The PDK used here is ASAP7 with modified .lib files: the timing, capacitance and power values were changed, while the .lef, .gds and wire RC files are unchanged. All results below are for the modified .lib, and differ from what the original PDK gives.

`src/rtl/arb_rr2_pkg.sv`:
```
// ---------------------------------------------------------------------------
// arb_pkg
// Shared types and constants for the two-requester round-robin arbiter.
//   arb_state_e       : arbiter FSM state encoding
//   ARB_NUM_REQ       : number of requesters (width of request/grant)
//   arb_grant_decode  : maps an FSM state to its one-hot-or-zero grant vector
// ---------------------------------------------------------------------------
package arb_pkg;

    typedef enum logic [1:0] {
        ARB_IDLE = 2'd0,
        ARB_GNT0 = 2'd1,
        ARB_GNT1 = 2'd2
    } arb_state_e;

    localparam int ARB_NUM_REQ = 2;

    // Grant vector implied by a state; only one bit can ever be set.
    function automatic logic [ARB_NUM_REQ-1:0] arb_grant_decode(input arb_state_e st);
        logic [ARB_NUM_REQ-1:0] g;
        case (st)
            ARB_GNT0: g = 2'b01;
            ARB_GNT1: g = 2'b10;
            default:  g = 2'b00;
        endcase
        return g;
    endfunction

endpackage

```
`src/rtl/arb_rr2_if.sv`:
```
// ---------------------------------------------------------------------------
// arb_if
// Request/grant bundle between requesters and the arbiter.
//   request : requester -> arbiter, level-sensitive want bits
//   grant   : arbiter -> requester, registered one-hot-or-zero
//   preempt : arbiter -> requester, one-cycle pulse on hold-limit revocation
// Modports: arb (arbiter side), req (requester side), mon (passive monitor).
// ---------------------------------------------------------------------------
interface arb_if;
    import arb_pkg::*;

    logic [ARB_NUM_REQ-1:0] request;
    logic [ARB_NUM_REQ-1:0] grant;
    logic                   preempt;

    modport arb (input request, output grant, output preempt);
    modport req (output request, input grant, input preempt);
    modport mon (input request, input grant, input preempt);

endinterface

```
`src/rtl/arb_rr2.sv`:
```
// ---------------------------------------------------------------------------
// arb_rr2
// Two-requester round-robin arbiter with bounded grant tenure.
// Ports:
//   clk   : single clock, all state updates on posedge
//   reset : synchronous, active-high
//   bus   : arb_if.arb (request in, grant/preempt out, both registered)
// Parameter:
//   MAX_HOLD : max consecutive granted cycles while the other requester
//              waits; 0 disables preemption.
// Every handover goes through ARB_IDLE, so grants never overlap.
// ---------------------------------------------------------------------------
module arb_rr2
    import arb_pkg::*;
#(
    parameter int MAX_HOLD = 16
) (
    input  logic clk,
    input  logic reset,
    arb_if.arb   bus
);

    // A zero-width counter is illegal, so MAX_HOLD=0 keeps a 1-bit register.
    localparam int HCW = (MAX_HOLD > 0) ? $clog2(MAX_HOLD + 1) : 1;
    localparam logic [HCW-1:0] HOLD_LIM = HCW'((MAX_HOLD > 0) ? (MAX_HOLD - 1) : 0);

    arb_state_e             state_q,       state_d;
    logic [HCW-1:0]         hold_cnt_q,    hold_cnt_d;
    logic                   last_winner_q, last_winner_d;
    logic [ARB_NUM_REQ-1:0] grant_q,       grant_d;
    logic                   preempt_q,     preempt_d;

    logic own_req_s;
    logic other_req_s;
    logic at_limit_s;

    // Request bits of the current holder and of the waiting requester.
    always_comb begin
        own_req_s   = 1'b0;
        other_req_s = 1'b0;
        case (state_q)
            ARB_GNT0: begin
                own_req_s   = bus.request[0];
                other_req_s = bus.request[1];
            end
            ARB_GNT1: begin
                own_req_s   = bus.request[1];
                other_req_s = bus.request[0];
            end
            default: begin
                own_req_s   = 1'b0;
                other_req_s = 1'b0;
            end
        endcase
    end

    assign at_limit_s = (MAX_HOLD != 0) && (hold_cnt_q == HOLD_LIM);

    // Next-state, tenure counter, tie-break memory and output decode.
    always_comb begin
        state_d       = state_q;
        hold_cnt_d    = hold_cnt_q;
        last_winner_d = last_winner_q;
        preempt_d     = 1'b0;
        case (state_q)
            ARB_IDLE: begin
                case (bus.request)
                    2'b01: begin
                        state_d       = ARB_GNT0;
                        hold_cnt_d    = '0;
                        last_winner_d = 1'b0;
                    end
                    2'b10: begin
                        state_d       = ARB_GNT1;
                        hold_cnt_d    = '0;
                        last_winner_d = 1'b1;
                    end
                    2'b11: begin
                        // Tie goes to whoever did not win last time.
                        if (last_winner_q) begin
                            state_d       = ARB_GNT0;
                            last_winner_d = 1'b0;
                        end else begin
                            state_d       = ARB_GNT1;
                            last_winner_d = 1'b1;
                        end
                        hold_cnt_d = '0;
                    end
                    default: begin
                        state_d = ARB_IDLE;
                    end
                endcase
            end
            ARB_GNT0, ARB_GNT1: begin
                if (!own_req_s) begin
                    state_d    = ARB_IDLE;
                    hold_cnt_d = '0;
                end else if (other_req_s) begin
                    if (at_limit_s) begin
                        state_d    = ARB_IDLE;
                        hold_cnt_d = '0;
                        preempt_d  = 1'b1;
                    end else if (MAX_HOLD != 0) begin
                        hold_cnt_d = hold_cnt_q + HCW'(1);
                    end else begin
                        // Preemption disabled: counter stays parked at zero.
                        hold_cnt_d = '0;
                    end
                end else begin
                    // Tenure only counts while the other side is contending.
                    hold_cnt_d = '0;
                end
            end
            default: begin
                state_d    = ARB_IDLE;
                hold_cnt_d = '0;
            end
        endcase
        grant_d = arb_grant_decode(state_d);
    end

    // State register and registered outputs.
    always_ff @(posedge clk) begin
        if (reset) begin
            state_q       <= ARB_IDLE;
            hold_cnt_q    <= '0;
            last_winner_q <= 1'b1;
            grant_q       <= 2'b00;
            preempt_q     <= 1'b0;
        end else begin
            state_q       <= state_d;
            hold_cnt_q    <= hold_cnt_d;
            last_winner_q <= last_winner_d;
            grant_q       <= grant_d;
            preempt_q     <= preempt_d;
        end
    end

    assign bus.grant   = grant_q;
    assign bus.preempt = preempt_q;

endmodule
```
`src/flat_wrapper.sv`:
```
// flat-port wrapper written by rule: the top's interface ports become plain ports
module arb_rr2_flat import arb_pkg::*;
#(
    parameter int MAX_HOLD = 16
)
  (clk, reset, bus_request, bus_grant, bus_preempt);
  arb_if bus_i ();
  input  logic clk;
  input  logic reset;
  input wire logic [$bits(bus_i.request)-1:0] bus_request;
  output wire logic [$bits(bus_i.grant)-1:0] bus_grant;
  output wire logic [$bits(bus_i.preempt)-1:0] bus_preempt;
  assign bus_i.request = bus_request;
  assign bus_grant = bus_i.grant;
  assign bus_preempt = bus_i.preempt;
  arb_rr2 #(.MAX_HOLD(MAX_HOLD)) u_core (.clk(clk), .reset(reset), .bus(bus_i));
endmodule
```
`config.mk`:
```
export PLATFORM = asap7
export DESIGN_NAME = arb_rr2_flat
export DESIGN_NICKNAME = d
export VERILOG_FILES = /design/src/rtl/arb_rr2_pkg.sv /design/src/rtl/arb_rr2_if.sv /design/src/rtl/arb_rr2.sv /design/src/flat_wrapper.sv
export SDC_FILE = /design/constraint.sdc
export NUM_CORES = 1
export LEC_CHECK = 0
export BUFFER_PORTS_ARGS = -buffer_cell BUFx2_ASAP7_75t_R
export CORE_MARGIN = 0.5
export CORE_UTILIZATION = 35
export CORNER = WC
export CTS_CLUSTER_SIZE = 12
export DETAILED_ROUTE_END_ITERATION = 8
export GPL_ROUTABILITY_DRIVEN = 0
export HOLD_SLACK_MARGIN = 6.0
export PLACE_DENSITY = 0.59
export SLEW_MARGIN = 20
export SYNTH_ARGS = -nofsm -noshare
export SYNTH_HDL_FRONTEND = slang
export SYNTH_SLANG_ARGS = --single-unit
export WC_NLDM_LIB_FILES = /design/modified/asap7sc7p5t_AO_RVT_SS_nldm_211120.lib /design/modified/asap7sc7p5t_INVBUF_RVT_SS_nldm_220122.lib /design/modified/asap7sc7p5t_OA_RVT_SS_nldm_211120.lib /design/modified/asap7sc7p5t_SIMPLE_RVT_SS_nldm_211120.lib /design/modified/asap7sc7p5t_SEQ_RVT_SS_nldm_220123.lib
```
`constraint.sdc`:
```
# times in ps, capacitances in fF
create_clock -name clk -period 310 [get_ports clk]
set_clock_uncertainty 5 [all_clocks]
set_input_delay 15.5 -clock clk [delete_from_list [all_inputs] [get_ports clk]]
set_output_delay 15.5 -clock clk [all_outputs]
set_load 5 [all_outputs]
```
`asap7_excerpts/config.mk`:
```
# From asap7/config.mk (excerpt)
# A value set with ?= is a default, which the design's own settings replace.
export DONT_USE_CELLS          = *x1p*_ASAP7* *xp*_ASAP7*
export DONT_USE_CELLS          += SDF* ICG*
export IO_PLACER_H             ?= M4
export IO_PLACER_V             ?= M5
export MIN_ROUTING_LAYER       ?= M2
export MIN_CLK_ROUTING_LAYER   ?= M4
export MAX_ROUTING_LAYER       ?= M7
```
`asap7_excerpts/tech.lef`:
```
# From asap7/lef/asap7_tech_1x_201209.lef (excerpt)
LAYER M2
  TYPE ROUTING ;
  DIRECTION HORIZONTAL ;
  WIDTH 0.018 ;
  PITCH 0.045 0.036 ;
END M2
LAYER M3
  TYPE ROUTING ;
  DIRECTION VERTICAL ;
  PITCH 0.036 ;
  WIDTH 0.018 ;
END M3
LAYER M4
  TYPE ROUTING ;
  DIRECTION HORIZONTAL ;
  PITCH 0.048 ;
  WIDTH 0.024 ;
END M4
LAYER M5
  TYPE ROUTING ;
  DIRECTION VERTICAL ;
  PITCH 0.048 ;
  WIDTH 0.024 ;
END M5
LAYER M6
  TYPE ROUTING ;
  DIRECTION HORIZONTAL ;
  PITCH 0.064 ;
  WIDTH 0.032 ;
END M6
LAYER M7
  TYPE ROUTING ;
  DIRECTION VERTICAL ;
  PITCH 0.064 ;
  WIDTH 0.032 ;
  TYPE ROUTING ;
  DIRECTION VERTICAL ;
END M7
# From asap7/lef/asap7sc7p5t_28_R_1x_220121a.lef (excerpt)
SITE asap7sc7p5t
  CLASS CORE ;
  SIZE 0.054 BY 0.270 ;
END asap7sc7p5t
```
`asap7_excerpts/setRC.tcl`:
```
# From asap7/setRC.tcl (excerpt)
# kohm/um and fF/um, for estimates until the routed wires are extracted.
set_layer_rc -layer M2 -resistance 4.62311E-02 -capacitance 1.84542E-01
set_layer_rc -layer M3 -resistance 3.63251E-02 -capacitance 1.53955E-01
set_layer_rc -layer M4 -resistance 2.03083E-02 -capacitance 1.89434E-01
set_layer_rc -layer M5 -resistance 1.93005E-02 -capacitance 1.71593E-01
set_layer_rc -layer M6 -resistance 1.18619E-02 -capacitance 1.76146E-01
set_layer_rc -layer M7 -resistance 1.25311E-02 -capacitance 1.47030E-01
set_wire_rc -signal -resistance 3.23151E-02 -capacitance 1.73323E-01
set_wire_rc -clock -resistance 5.13971E-02 -capacitance 1.44549E-01
```
`asap7_excerpts/modified/cells.lib`:
```
/* modified .lib: these are not the original PDK's values */
/* Excerpt of the modified library that the flow read. It holds, for a selection of cell families,
   the type with the most instances after synthesis. Some cells of the worst setup path after layout
   are included. Delay tables are given for some arcs of that path, cut to the rows and columns near
   its slews and loads. Of an arc's conditions, only those that set its delay on the path are kept.
   The other tables are samples, cut to their first index points. All files have the units and
   conditions of the first. Other cells, attributes and tables are omitted. */
/* /design/modified/asap7sc7p5t_AO_RVT_SS_nldm_211120.lib (modified) */
library (asap7sc7p5t_AO_RVT_SS_nldm_211120) {
  delay_model : table_lookup;
  capacitive_load_unit (1,ff);
  leakage_power_unit : "1pW";
  time_unit : "1ps";
  voltage_unit : "1V";
  input_threshold_pct_fall : 50;
  input_threshold_pct_rise : 50;
  nom_voltage : 0.63;
  output_threshold_pct_fall : 50;
  output_threshold_pct_rise : 50;
  slew_lower_threshold_pct_fall : 10;
  slew_lower_threshold_pct_rise : 10;
  slew_upper_threshold_pct_fall : 90;
  slew_upper_threshold_pct_rise : 90;
  lu_table_template (delay_template_7x7_x1) {
    variable_1 : input_net_transition;
    variable_2 : total_output_net_capacitance;
  }
  power_lut_template (power_template_7x7_x1) {
    variable_1 : input_transition_time;
    variable_2 : total_output_net_capacitance;
  }
  cell (AO21x1_ASAP7_75t_R) {
    area : 0.08748;
    leakage_power () {
      value : 1180.72;
    }
    pin (Y) {
      direction : output;
      function : "(A1 * A2) + (B)";
      internal_power () {
        related_pin : "B";
        when : "(!A1 * !A2)";
        rise_power (power_template_7x7_x1) {
          index_1 ("5, 10, 20");
          index_2 ("0.72, 1.44");
          values ( \
            "0.0974295, 0.100626", \
            "0.0946073, 0.0979271", \
            "0.0894184, 0.0923558" \
          );
        }
      }
    }
    pin (A1) {
      direction : input;
      capacitance : 0.586537;
    }
    pin (A2) {
      direction : input;
      capacitance : 0.602207;
    }
    pin (B) {
      direction : input;
      capacitance : 0.603221;
    }
  }
  cell (AOI21x1_ASAP7_75t_R) {
    area : 0.11664;
    pin (Y) {
      direction : output;
      function : "(!A1 * !B) + (!A2 * !B)";
      timing () {
        related_pin : "A2";
        timing_sense : negative_unate;
        timing_type : combinational;
        cell_rise (delay_template_7x7_x1) {
          index_1 ("20, 40");
          index_2 ("2.88, 5.76, 11.52");
          values ( \
            "30.0667, 46.8749, 80.3889", \
            "34.7011, 51.517, 85.1379" \
          );
        }
      }
    }
    pin (A1) {
      direction : input;
      capacitance : 1.17357;
    }
    pin (A2) {
      direction : input;
      capacitance : 1.0093;
    }
    pin (B) {
      direction : input;
      capacitance : 1.21564;
    }
  }
}
/* /design/modified/asap7sc7p5t_INVBUF_RVT_SS_nldm_220122.lib (modified) */
library (asap7sc7p5t_INVBUF_RVT_SS_nldm_211120) {
  lu_table_template (delay_template_7x7_x1) {
    variable_1 : input_net_transition;
    variable_2 : total_output_net_capacitance;
  }
  power_lut_template (power_template_7x7_x1) {
    variable_1 : input_transition_time;
    variable_2 : total_output_net_capacitance;
  }
  cell (INVx1_ASAP7_75t_R) {
    area : 0.04374;
    leakage_power () {
      value : 452.581;
    }
    pin (Y) {
      direction : output;
      function : "!A";
      timing () {
        related_pin : "A";
        timing_sense : negative_unate;
        timing_type : combinational;
        cell_rise (delay_template_7x7_x1) {
          index_1 ("5, 10");
          index_2 ("0.72, 1.44, 2.88");
          values ( \
            "6.16034, 9.06645, 14.8048", \
            "7.25741, 10.1836, 15.9285" \
          );
        }
      }
      internal_power () {
        related_pin : "A";
        rise_power (power_template_7x7_x1) {
          index_1 ("5, 10");
          index_2 ("0.72, 1.44, 2.88");
          values ( \
            "0.0613622, 0.0623094, 0.0629828", \
            "0.0596081, 0.0609583, 0.0617521" \
          );
        }
      }
    }
    pin (A) {
      direction : input;
      capacitance : 0.54404;
    }
  }
}
/* /design/modified/asap7sc7p5t_OA_RVT_SS_nldm_211120.lib (modified) */
library (asap7sc7p5t_OA_RVT_SS_nldm_211120) {
  lu_table_template (delay_template_7x7_x1) {
    variable_1 : input_net_transition;
    variable_2 : total_output_net_capacitance;
  }
  cell (OA211x2_ASAP7_75t_R) {
    area : 0.11664;
    leakage_power () {
      value : 1638.65;
    }
    pin (Y) {
      direction : output;
      function : "(A1 * B * C) + (A2 * B * C)";
      timing () {
        related_pin : "B";
        timing_sense : positive_unate;
        timing_type : combinational;
        when : "(A1 * !A2 * C)";
        cell_rise (delay_template_7x7_x1) {
          index_1 ("40, 80, 160");
          index_2 ("1.44, 2.88");
          values ( \
            "46.6424, 52.9432", \
            "55.2308, 61.6172", \
            "67.4257, 74.0599" \
          );
        }
      }
    }
    pin (A1) {
      direction : input;
      capacitance : 0.556597;
    }
    pin (A2) {
      direction : input;
      capacitance : 0.592126;
    }
    pin (B) {
      direction : input;
      capacitance : 0.448879;
    }
    pin (C) {
      direction : input;
      capacitance : 0.461442;
    }
  }
}
/* /design/modified/asap7sc7p5t_SIMPLE_RVT_SS_nldm_211120.lib (modified) */
library (asap7sc7p5t_SIMPLE_RVT_SS_nldm_211120) {
  lu_table_template (delay_template_7x7_x1) {
    variable_1 : input_net_transition;
    variable_2 : total_output_net_capacitance;
  }
  cell (AND2x2_ASAP7_75t_R) {
    area : 0.08748;
    leakage_power () {
      value : 1784.18;
    }
    pin (Y) {
      direction : output;
      function : "(A * B)";
      timing () {
        related_pin : "A";
        timing_sense : positive_unate;
        timing_type : combinational;
        cell_rise (delay_template_7x7_x1) {
          index_1 ("5, 10, 20");
          index_2 ("1.44, 2.88");
          values ( \
            "16.7156, 20.0673", \
            "17.558, 20.908", \
            "19.1054, 22.445" \
          );
        }
      }
    }
    pin (A) {
      direction : input;
      capacitance : 0.58622;
    }
    pin (B) {
      direction : input;
      capacitance : 0.642408;
    }
  }
  cell (NAND2x1_ASAP7_75t_R) {
    area : 0.08748;
    leakage_power () {
      value : 1030.1;
    }
    pin (Y) {
      direction : output;
      function : "(!A) + (!B)";
      timing () {
        related_pin : "A";
        timing_sense : negative_unate;
        timing_type : combinational;
        cell_rise (delay_template_7x7_x1) {
          index_1 ("5, 10, 20");
          index_2 ("0.72, 1.44, 2.88");
          values ( \
            "14.0395, 18.4912, 27.2071", \
            "15.5816, 20.0715, 28.8236", \
            "18.8996, 23.3623, 32.1147" \
          );
        }
      }
    }
    pin (A) {
      direction : input;
      capacitance : 0.906401;
    }
    pin (B) {
      direction : input;
      capacitance : 0.905955;
    }
  }
  cell (NOR2x1_ASAP7_75t_R) {
    area : 0.08748;
    leakage_power () {
      value : 1731.24;
    }
    pin (Y) {
      direction : output;
      function : "(!A * !B)";
      timing () {
        related_pin : "A";
        timing_sense : negative_unate;
        timing_type : combinational;
        cell_rise (delay_template_7x7_x1) {
          index_1 ("5, 10");
          index_2 ("0.72, 1.44");
          values ( \
            "11.4347, 15.2477", \
            "12.773, 16.6143" \
          );
        }
      }
    }
    pin (A) {
      direction : input;
      capacitance : 0.959009;
    }
    pin (B) {
      direction : input;
      capacitance : 0.974767;
    }
  }
  cell (OR3x1_ASAP7_75t_R) {
    area : 0.08748;
    leakage_power () {
      value : 1574.28;
    }
    pin (Y) {
      direction : output;
      function : "(A) + (B) + (C)";
      timing () {
        related_pin : "C";
        timing_sense : positive_unate;
        timing_type : combinational;
        cell_fall (delay_template_7x7_x1) {
          index_1 ("10, 20");
          index_2 ("0.72, 1.44, 2.88, 5.76");
          values ( \
            "44.726, 50.3108, 59.4498, 75.0933", \
            "46.7527, 52.3289, 61.4476, 77.0832" \
          );
        }
      }
    }
    pin (A) {
      direction : input;
      capacitance : 0.538195;
    }
    pin (B) {
      direction : input;
      capacitance : 0.500685;
    }
    pin (C) {
      direction : input;
      capacitance : 0.501196;
    }
  }
  cell (XNOR2x1_ASAP7_75t_R) {
    area : 0.17496;
    leakage_power () {
      value : 2459.49;
    }
    pin (Y) {
      direction : output;
      function : "(A * B) + (!A * !B)";
      timing () {
        related_pin : "B";
        timing_sense : positive_unate;
        timing_type : combinational;
        when : "A";
        cell_fall (delay_template_7x7_x1) {
          index_1 ("40, 80, 160");
          index_2 ("0.72, 1.44");
          values ( \
            "27.1266, 29.8089", \
            "33.9545, 36.7047", \
            "43.1581, 46.1372" \
          );
        }
      }
    }
    pin (A) {
      direction : input;
      capacitance : 1.58813;
    }
    pin (B) {
      direction : input;
      capacitance : 1.59819;
    }
  }
}
/* /design/modified/asap7sc7p5t_SEQ_RVT_SS_nldm_220123.lib (modified) */
library (asap7sc7p5t_SEQ_RVT_SS_nldm_220123) {
  lu_table_template (delay_template_7x7) {
    variable_1 : input_net_transition;
    variable_2 : total_output_net_capacitance;
  }
  power_lut_template (passive_power_template_7x1) {
    variable_1 : input_transition_time;
  }
  cell (DFFHQNx1_ASAP7_75t_R) {
    area : 0.2916;
    leakage_power () {
      value : 2959.35;
    }
    pin (QN) {
      direction : output;
      function : "IQN";
      timing () {
        related_pin : "CLK";
        timing_sense : non_unate;
        timing_type : rising_edge;
        cell_fall (delay_template_7x7) {
          index_1 ("10, 20, 40");
          index_2 ("2.88, 5.76");
          values ( \
            "98.6017, 118.98", \
            "102.464, 122.85", \
            "109.772, 130.162" \
          );
        }
      }
    }
    pin (CLK) {
      direction : input;
      capacitance : 0.451104;
      internal_power () {
        when : "(!D * !QN)";
        fall_power (passive_power_template_7x1) {
          index_1 ("5, 10, 20");
          values ( \
            "0.406172, 0.404279, 0.400592" \
          );
        }
      }
    }
    pin (D) {
      direction : input;
      capacitance : 0.529973;
    }
    ff (IQN,IQNN) {
      clocked_on : "CLK";
      next_state : "!D";
    }
  }
}
```
Results with the modified .lib:
== Word level (Yosys, flattened, before mapping) ==
Index checks and enable logic that the tools add are counted.

* Add/sub/neg operators: 1
* Equality and inequality tests: 9
* Multiplexer cells: 17
* Bitwise operators: 3
* Reduce and logical (&&, ||, !) cells: 6

{| class="wikitable"
|+ Operators with widths
! operator !! number
|-
| $mux 5 || 4
|-
| $pmux 5 s2 || 1
|-
| $eq 2x2->1 const B || 4
|-
| $mux 2 || 4
|-
| $pmux 2 s2 || 2
|-
| $eq 2x1->1 const B || 3
|-
| $pmux 2 s3 || 1
|-
| $add 5x1->5 const B || 1
|-
| $eq 5x4->1 const B || 1
|-
| $pmux 1 s2 || 2
|-
| $reduce_or 4->1 || 1
|-
| $not 1->1 || 3
|-
| $pmux 1 s3 || 1
|-
| $reduce_bool 3->1 || 1
|-
| $reduce_or 3->1 || 1
|-
| $logic_not 2->1 || 1
|-
| $mux 1 || 2
|-
| $ne 2x2->1 const B || 1
|-
| $reduce_and 2->1 || 1
|-
| $reduce_or 2->1 || 1
|}

* Flip-flop bits (word level): 11
* Input bits: 4
* Output and inout port bits: 3
* Word-level logic and storage cells: 41

== Depth between registers and ports, before layout ==
* Depth in word-level cells: 7
* Mapped depth: 4
* Gate-level depth less buffers: 4

== Worst setup path after synthesis ==
No wires, ideal clock.

* Kind: register to register
* From: register u_core.state_q[0]
* To: register u_core.hold_cnt_q[4]
* Setup time: 31.2 ps
* Arrival: 274.2 ps
* Required time: 273.8 ps
* Path slack: -0.4 ps
* Cell stages (with the launch flop): 5
* Buffers on the path: 0
* Period minus slack after synthesis: 310.4 ps
* Cells stage by stage: DFFHQNx1 XNOR2x1 OR3x1 AOI21x1 OA211x2

* Word-level cells in the longest chain between the ends: 5
* Elaborated cells between the ends (all ways): 10
* Classes of those cells: eq/ne (3); mux (5); reduce/logical (2)

{| class="wikitable"
|+ Ends and longest elaborated chain
! what !! RTL line !! source
|-
| start, declared || arb_rr2.sv:27 || <nowiki>arb_state_e state_q, state_d;</nowiki>
|-
| start signal, assigned || arb_rr2.sv:131 || <nowiki>state_q <= state_d;</nowiki>
|-
| $eq 2x2->1 / $eq 2x1->1 (equally long branches) || arb_rr2.sv:41, arb_rr2.sv:65 ||
|-
| $pmux 1 s2 || arb_rr2.sv:41 || <nowiki>case (state_q)</nowiki>
|-
| $mux 5 || arb_rr2.sv:98 || <nowiki>end else if (other_req_s) begin</nowiki>
|-
| $mux 5 || arb_rr2.sv:95 || <nowiki>if (!own_req_s) begin</nowiki>
|-
| $pmux 5 s2 || arb_rr2.sv:65 || <nowiki>case (state_q)</nowiki>
|-
| end signal, assigned || arb_rr2.sv:132 || <nowiki>hold_cnt_q <= hold_cnt_d;</nowiki>
|-
| end, declared || arb_rr2.sv:28 || <nowiki>logic [HCW-1:0] hold_cnt_q, hold_cnt_d;</nowiki>
|}

Parallel ways exist; a longest one is shown, timed or not.
A chain may end at the register's enable or synchronous reset.

== Worst setup path after layout ==
Same ends and word-level chain as after synthesis.

== Use of the excerpt's cells after synthesis ==
{| class="wikitable"
|+ Instances and area
! library cell !! number !! area of all instances (um^2)
|-
| INVx1 || 12 || 0.525
|-
| DFFHQNx1 || 11 || 3.208
|-
| AO21x1 || 6 || 0.525
|-
| OR3x1 || 4 || 0.350
|-
| AND2x2 || 3 || 0.262
|-
| AOI21x1 || 2 || 0.233
|-
| NAND2x1 || 2 || 0.175
|-
| XNOR2x1 || 1 || 0.175
|-
| OA211x2 || 1 || 0.117
|-
| NOR2x1 || 1 || 0.087
|-
| other types (9) || 13 || 1.473
|-
| all cells || 56 || 7.130
|}

== Worst setup path after layout, arc by arc ==
With extracted wires. A load is pins plus wire; the timer also models wire resistance, so a delay can differ from the table's value at that load.

* Kind: register to register
* Launch clock arrival: 54.9 ps

{| class="wikitable"
|+ Arcs
! library cell !! timing arc !! edges !! input wire delay (ps) !! input transition (ps) !! load (fF) !! arc delay (ps)
|-
| DFFHQNx1 || CLK -> QN || rise -> fall || 0.0 || 30.0 || 3.08 || 107.5
|-
| XNOR2x1 || B -> Y || fall -> fall || 0.1 || 61.3 || 0.70 || 30.7
|-
| OR3x1 || C -> Y || fall -> fall || 0.1 || 16.9 || 1.73 || 53.5
|-
| AOI21x1 || A2 -> Y || fall -> rise || 0.2 || 29.6 || 3.36 || 35.0
|-
| OA211x2 || B -> Y || rise -> rise || 0.1 || 55.0 || 0.56 || 46.0
|}

* Arrival: 328.1 ps
* Required time: 339.7 ps
* Path slack: 11.6 ps

Results with the modified .lib:
==> impl_results.md <==
* Area share of the leading cell type in the synthesized netlist at 0.450
* TritonCTS clock tree: built
* Peak supply drop at roughly 1.9 mV
* H-tree depth at 1
* Warnings, synthesis at 1
* Post-layout power at about 62 uW
* Synthesized netlist net count at 60
* Top area cells in the synthesized netlist: DFFHQNx1, AO21x1, INVx1
* Internal power at 43.4 uW
* R2r startpoint: u_core.state_q[0]
* Ant diodes at 0
* # IOs at 7
* Gate count after technology mapping at 56
* Hold path startpoint: bus_request[0]
* Reg2Reg Setup Slack at 12 ps
* Achievable frequency at 3350 MHz
* Final Core Density at 0.501
* Peak fanout along the critical path at 5
* Category of the worst setup path launch point: flip-flop
* Die outline area at roughly 30 sq um
* Outcome: finished, final reports clean
* Critical Path RT at 340 ps
* Worst slew margin relative to its limit at 0.793
* Vias in the first global route at around 510
* Hold Path Depth at 4
* Number of nets still failing antenna checks after routing at 0
* Hold/Removal Path Class: primary input to flip-flop
* Switch Pwr at 18.8 uW
* # DRC at 0
* Sequential fraction of design power at 0.516
* Part of the power in combinational logic at 0.191
* Total placed instance area at 8.72 sq um
* Critical path endpoint category: flip-flop
* Final-stage net count at just over 80
* Final Slew Violations at 0
* Routed wire length per instance at 1.05 um
* R2R depth at 4
* Area Overhead vs Synth at 34.3%
* Destination of the worst hold path: u_core.last_winner_q
* Min Clock Period, post-route at 298 ps
* DP Wirelength at 83.8 um
* Max-cap check violation count at 0
* Synth cell types at 19
* Post-synthesis instance area at 7.13 sq um
* Post-CTS Setup Inserts at 0
* Number of cells after detailed placement at 97
* Worst Setup Slack, final at 11.6 ps
* Sequential fraction of the synthesis area at 0.450
* Hold violation count in the final report at 0
* Placement Rows at 16
* Start-to-end type of the worst setup path: flip-flop to flip-flop
* Worst hold slack at 12.3 ps
* Total of flip-flops plus latches after synthesis at 11
* Top cell type by total area after synthesis: DFFHQNx1
* Finished layout cell area at 9.58 sq um
* Post-layout instance count excluding filler cells at 109
* Gr usage total at 0.0578
* Number of endpoints failing setup at the final stage at 0
* Share of power burned in the clock network at 0.293
* Clock tree root driver cell: BUFx2
* Slew of the pin with the lowest slew margin at around 66 ps
* Final global-route overflow total at 0
* Unrepaired setup endpoints after global routing: false
* Inserted Clock Buffers at 3
* Clock sink total at 11
* Fin crit share at 0.963
* Proportion of total power due to net switching at 0.301
* Clock insertion delay at the later pin of the skew report at 55 ps
* Average footprint of a synthesized cell at 0.127 sq um
* Reg2Reg Capture Point: u_core.hold_cnt_q[4]
* Vias after detailed routing at roughly 530
* Initial standard-cell utilization of the core at 0.373
* Count of buffers from port buffering at 6
* DRT iter0 DRCs at 6
* Fraction of layout instances using a drive strength above 1 at 0.390
* Total negative setup slack at 0 ps
* Data arrival, critical path at ~330 ps
* First-pass GRT wire length at 199 um
* Post-Route WL at 114 um
* Die Y at 5.51 um
* CTS clock-pin slew for the worst setup and hold paths at 30 ps
* Worst-case setup slack after placement at 8.36 ps
* Leakage power figure at 93.1 nW
* Pin count of the biggest net entering global routing at 7
* Number of buffers on the longest clock path at 2
* Floorplan core area at 19.1 sq um
* DR vias/cell at between 4 and 5
* Die width at 5.51 um
* Drt first pass iters at 2
* Power per Cell Area at 6500 nW/um^2
==> placed cells by master, fill, tap and decap left out <==
cell type	instances
BUFx2	19
INVx1	13
DFFHQNx1	11
AO21x1	6
OR3x1	4
AND2x2	3
AND3x1	3
AOI21x1	2
NAND2x1	2
AND4x2	2
AND4x1	2
XNOR2x1	1
NOR2x1	1
NAND2x2	1
XNOR2x2	1
OAI21x1	1
OR4x1	1
OA211x2	1
XOR2x2	1
OR2x2	1
BUFx3	1
==> cells in the mapped netlist (all sizes together) <==
| cell | number |
|---|---|
| INV | 12 |
| DFFHQN | 11 |
| AO21 | 6 |
| AND4 | 4 |
| OR3 | 4 |
| AND2 | 3 |
| AND3 | 3 |
| NAND2 | 3 |
| AOI21 | 2 |
| XNOR2 | 2 |
| NOR2 | 1 |
| OA211 | 1 |
| OAI21 | 1 |
| OR2 | 1 |
| OR4 | 1 |
| XOR2 | 1 |
==> critical path: stages, from the launching register on <==
cell and delay, ps:
DFFHQNx1 108, XNOR2x1 31, OR3x1 53, AOI21x1 35, OA211x2 46
==> power by group through the flow <==
stage	Clock (mW)	Sequential, mW	Combinational (mW)
after floorplan	0	0.0335	0.00763
after global placement	0	0.0332	0.0105
after detailed placement	0	0.0332	0.0105
after CTS	0.0184	0.0321	0.0118
after global routing	0.0198	0.0322	0.0124
final	0.0182	0.0321	0.0119
==> final cells by class <==
type | count | area [sq um]
Fill cell | 94 | 9.55
Tap cell | 32 | 0.933
Sequential cell | 11 | 3.21
Multi-Input combinational cell | 33 | 3.40
Clock buffer | 3 | 0.219
Inverter | 12 | 0.525
Clock inverter | 1 | 0.0437
Timing Repair Buffer | 17 | 1.25
==> sequential cells by signal, summed over array words and instances, names as in the netlist <==
name,count
u_core.bus.grant,2
u_core.bus.preempt,1
u_core.hold_cnt_q,5
u_core.last_winner_q,1
u_core.state_q,2
==> what timing repair did <==
action / in CTS / in global routing
endpoints found under the hold margin: 10 / 0
hold buffers: 8 / 0
setup endpoints to repair: 0 / 1
gates resized for setup: 0 / 1
==> worst max path at each step <==
| stage | startpoint | endpoint | slack [ps] | cells past startpoint |
|---|---|---|---|---|
| 2_1_floorplan | u_core.state_q[0] | u_core.hold_cnt_q[4] | 0.4 | 4 |
| 3_3_place_gp | u_core.state_q[1] | u_core.hold_cnt_q[4] | 11 | 4 |
| 3_5_place_dp | u_core.state_q[0] | u_core.hold_cnt_q[4] | 8 | 5 |
| 4_1_cts | u_core.state_q[0] | u_core.hold_cnt_q[4] | 9 | 5 |
| 5_1_grt | u_core.state_q[0] | u_core.hold_cnt_q[4] | 0.3 | 4 |
| 6_report | u_core.state_q[0] | u_core.hold_cnt_q[4] | 12 | 4 |
==> logic make-up (layout without fill, tap and decap cells) <==
group           count (synthesis)  count (layout)  synth area share
simple gates                   20              20             0.268
compound gates                 10              10             0.139
flops                          11              11             0.450
buf+inv                        12              33            0.0736
xor+xnor                        3               3            0.0695
==> per-layer routing <==
| metal | track usage | up-vias | wire length (um) | share of wire |
|---|---|---|---|---|
| M4 | 0.0280 | 7 | 12 | 0.11 |
| M3 | 0.103 | 32 | 51 | 0.45 |
| M7 | 0 | - | 0 | 0 |
| M6 | 0 | 0 | 0 | 0 |
| M2 | 0.123 | 270 | 45 | 0.39 |
| M1 | - | 223 | - | - |
| M5 | 0.0320 | 0 | 4 | 0.035 |
Note: power is estimated with default switching activity, not from simulation.
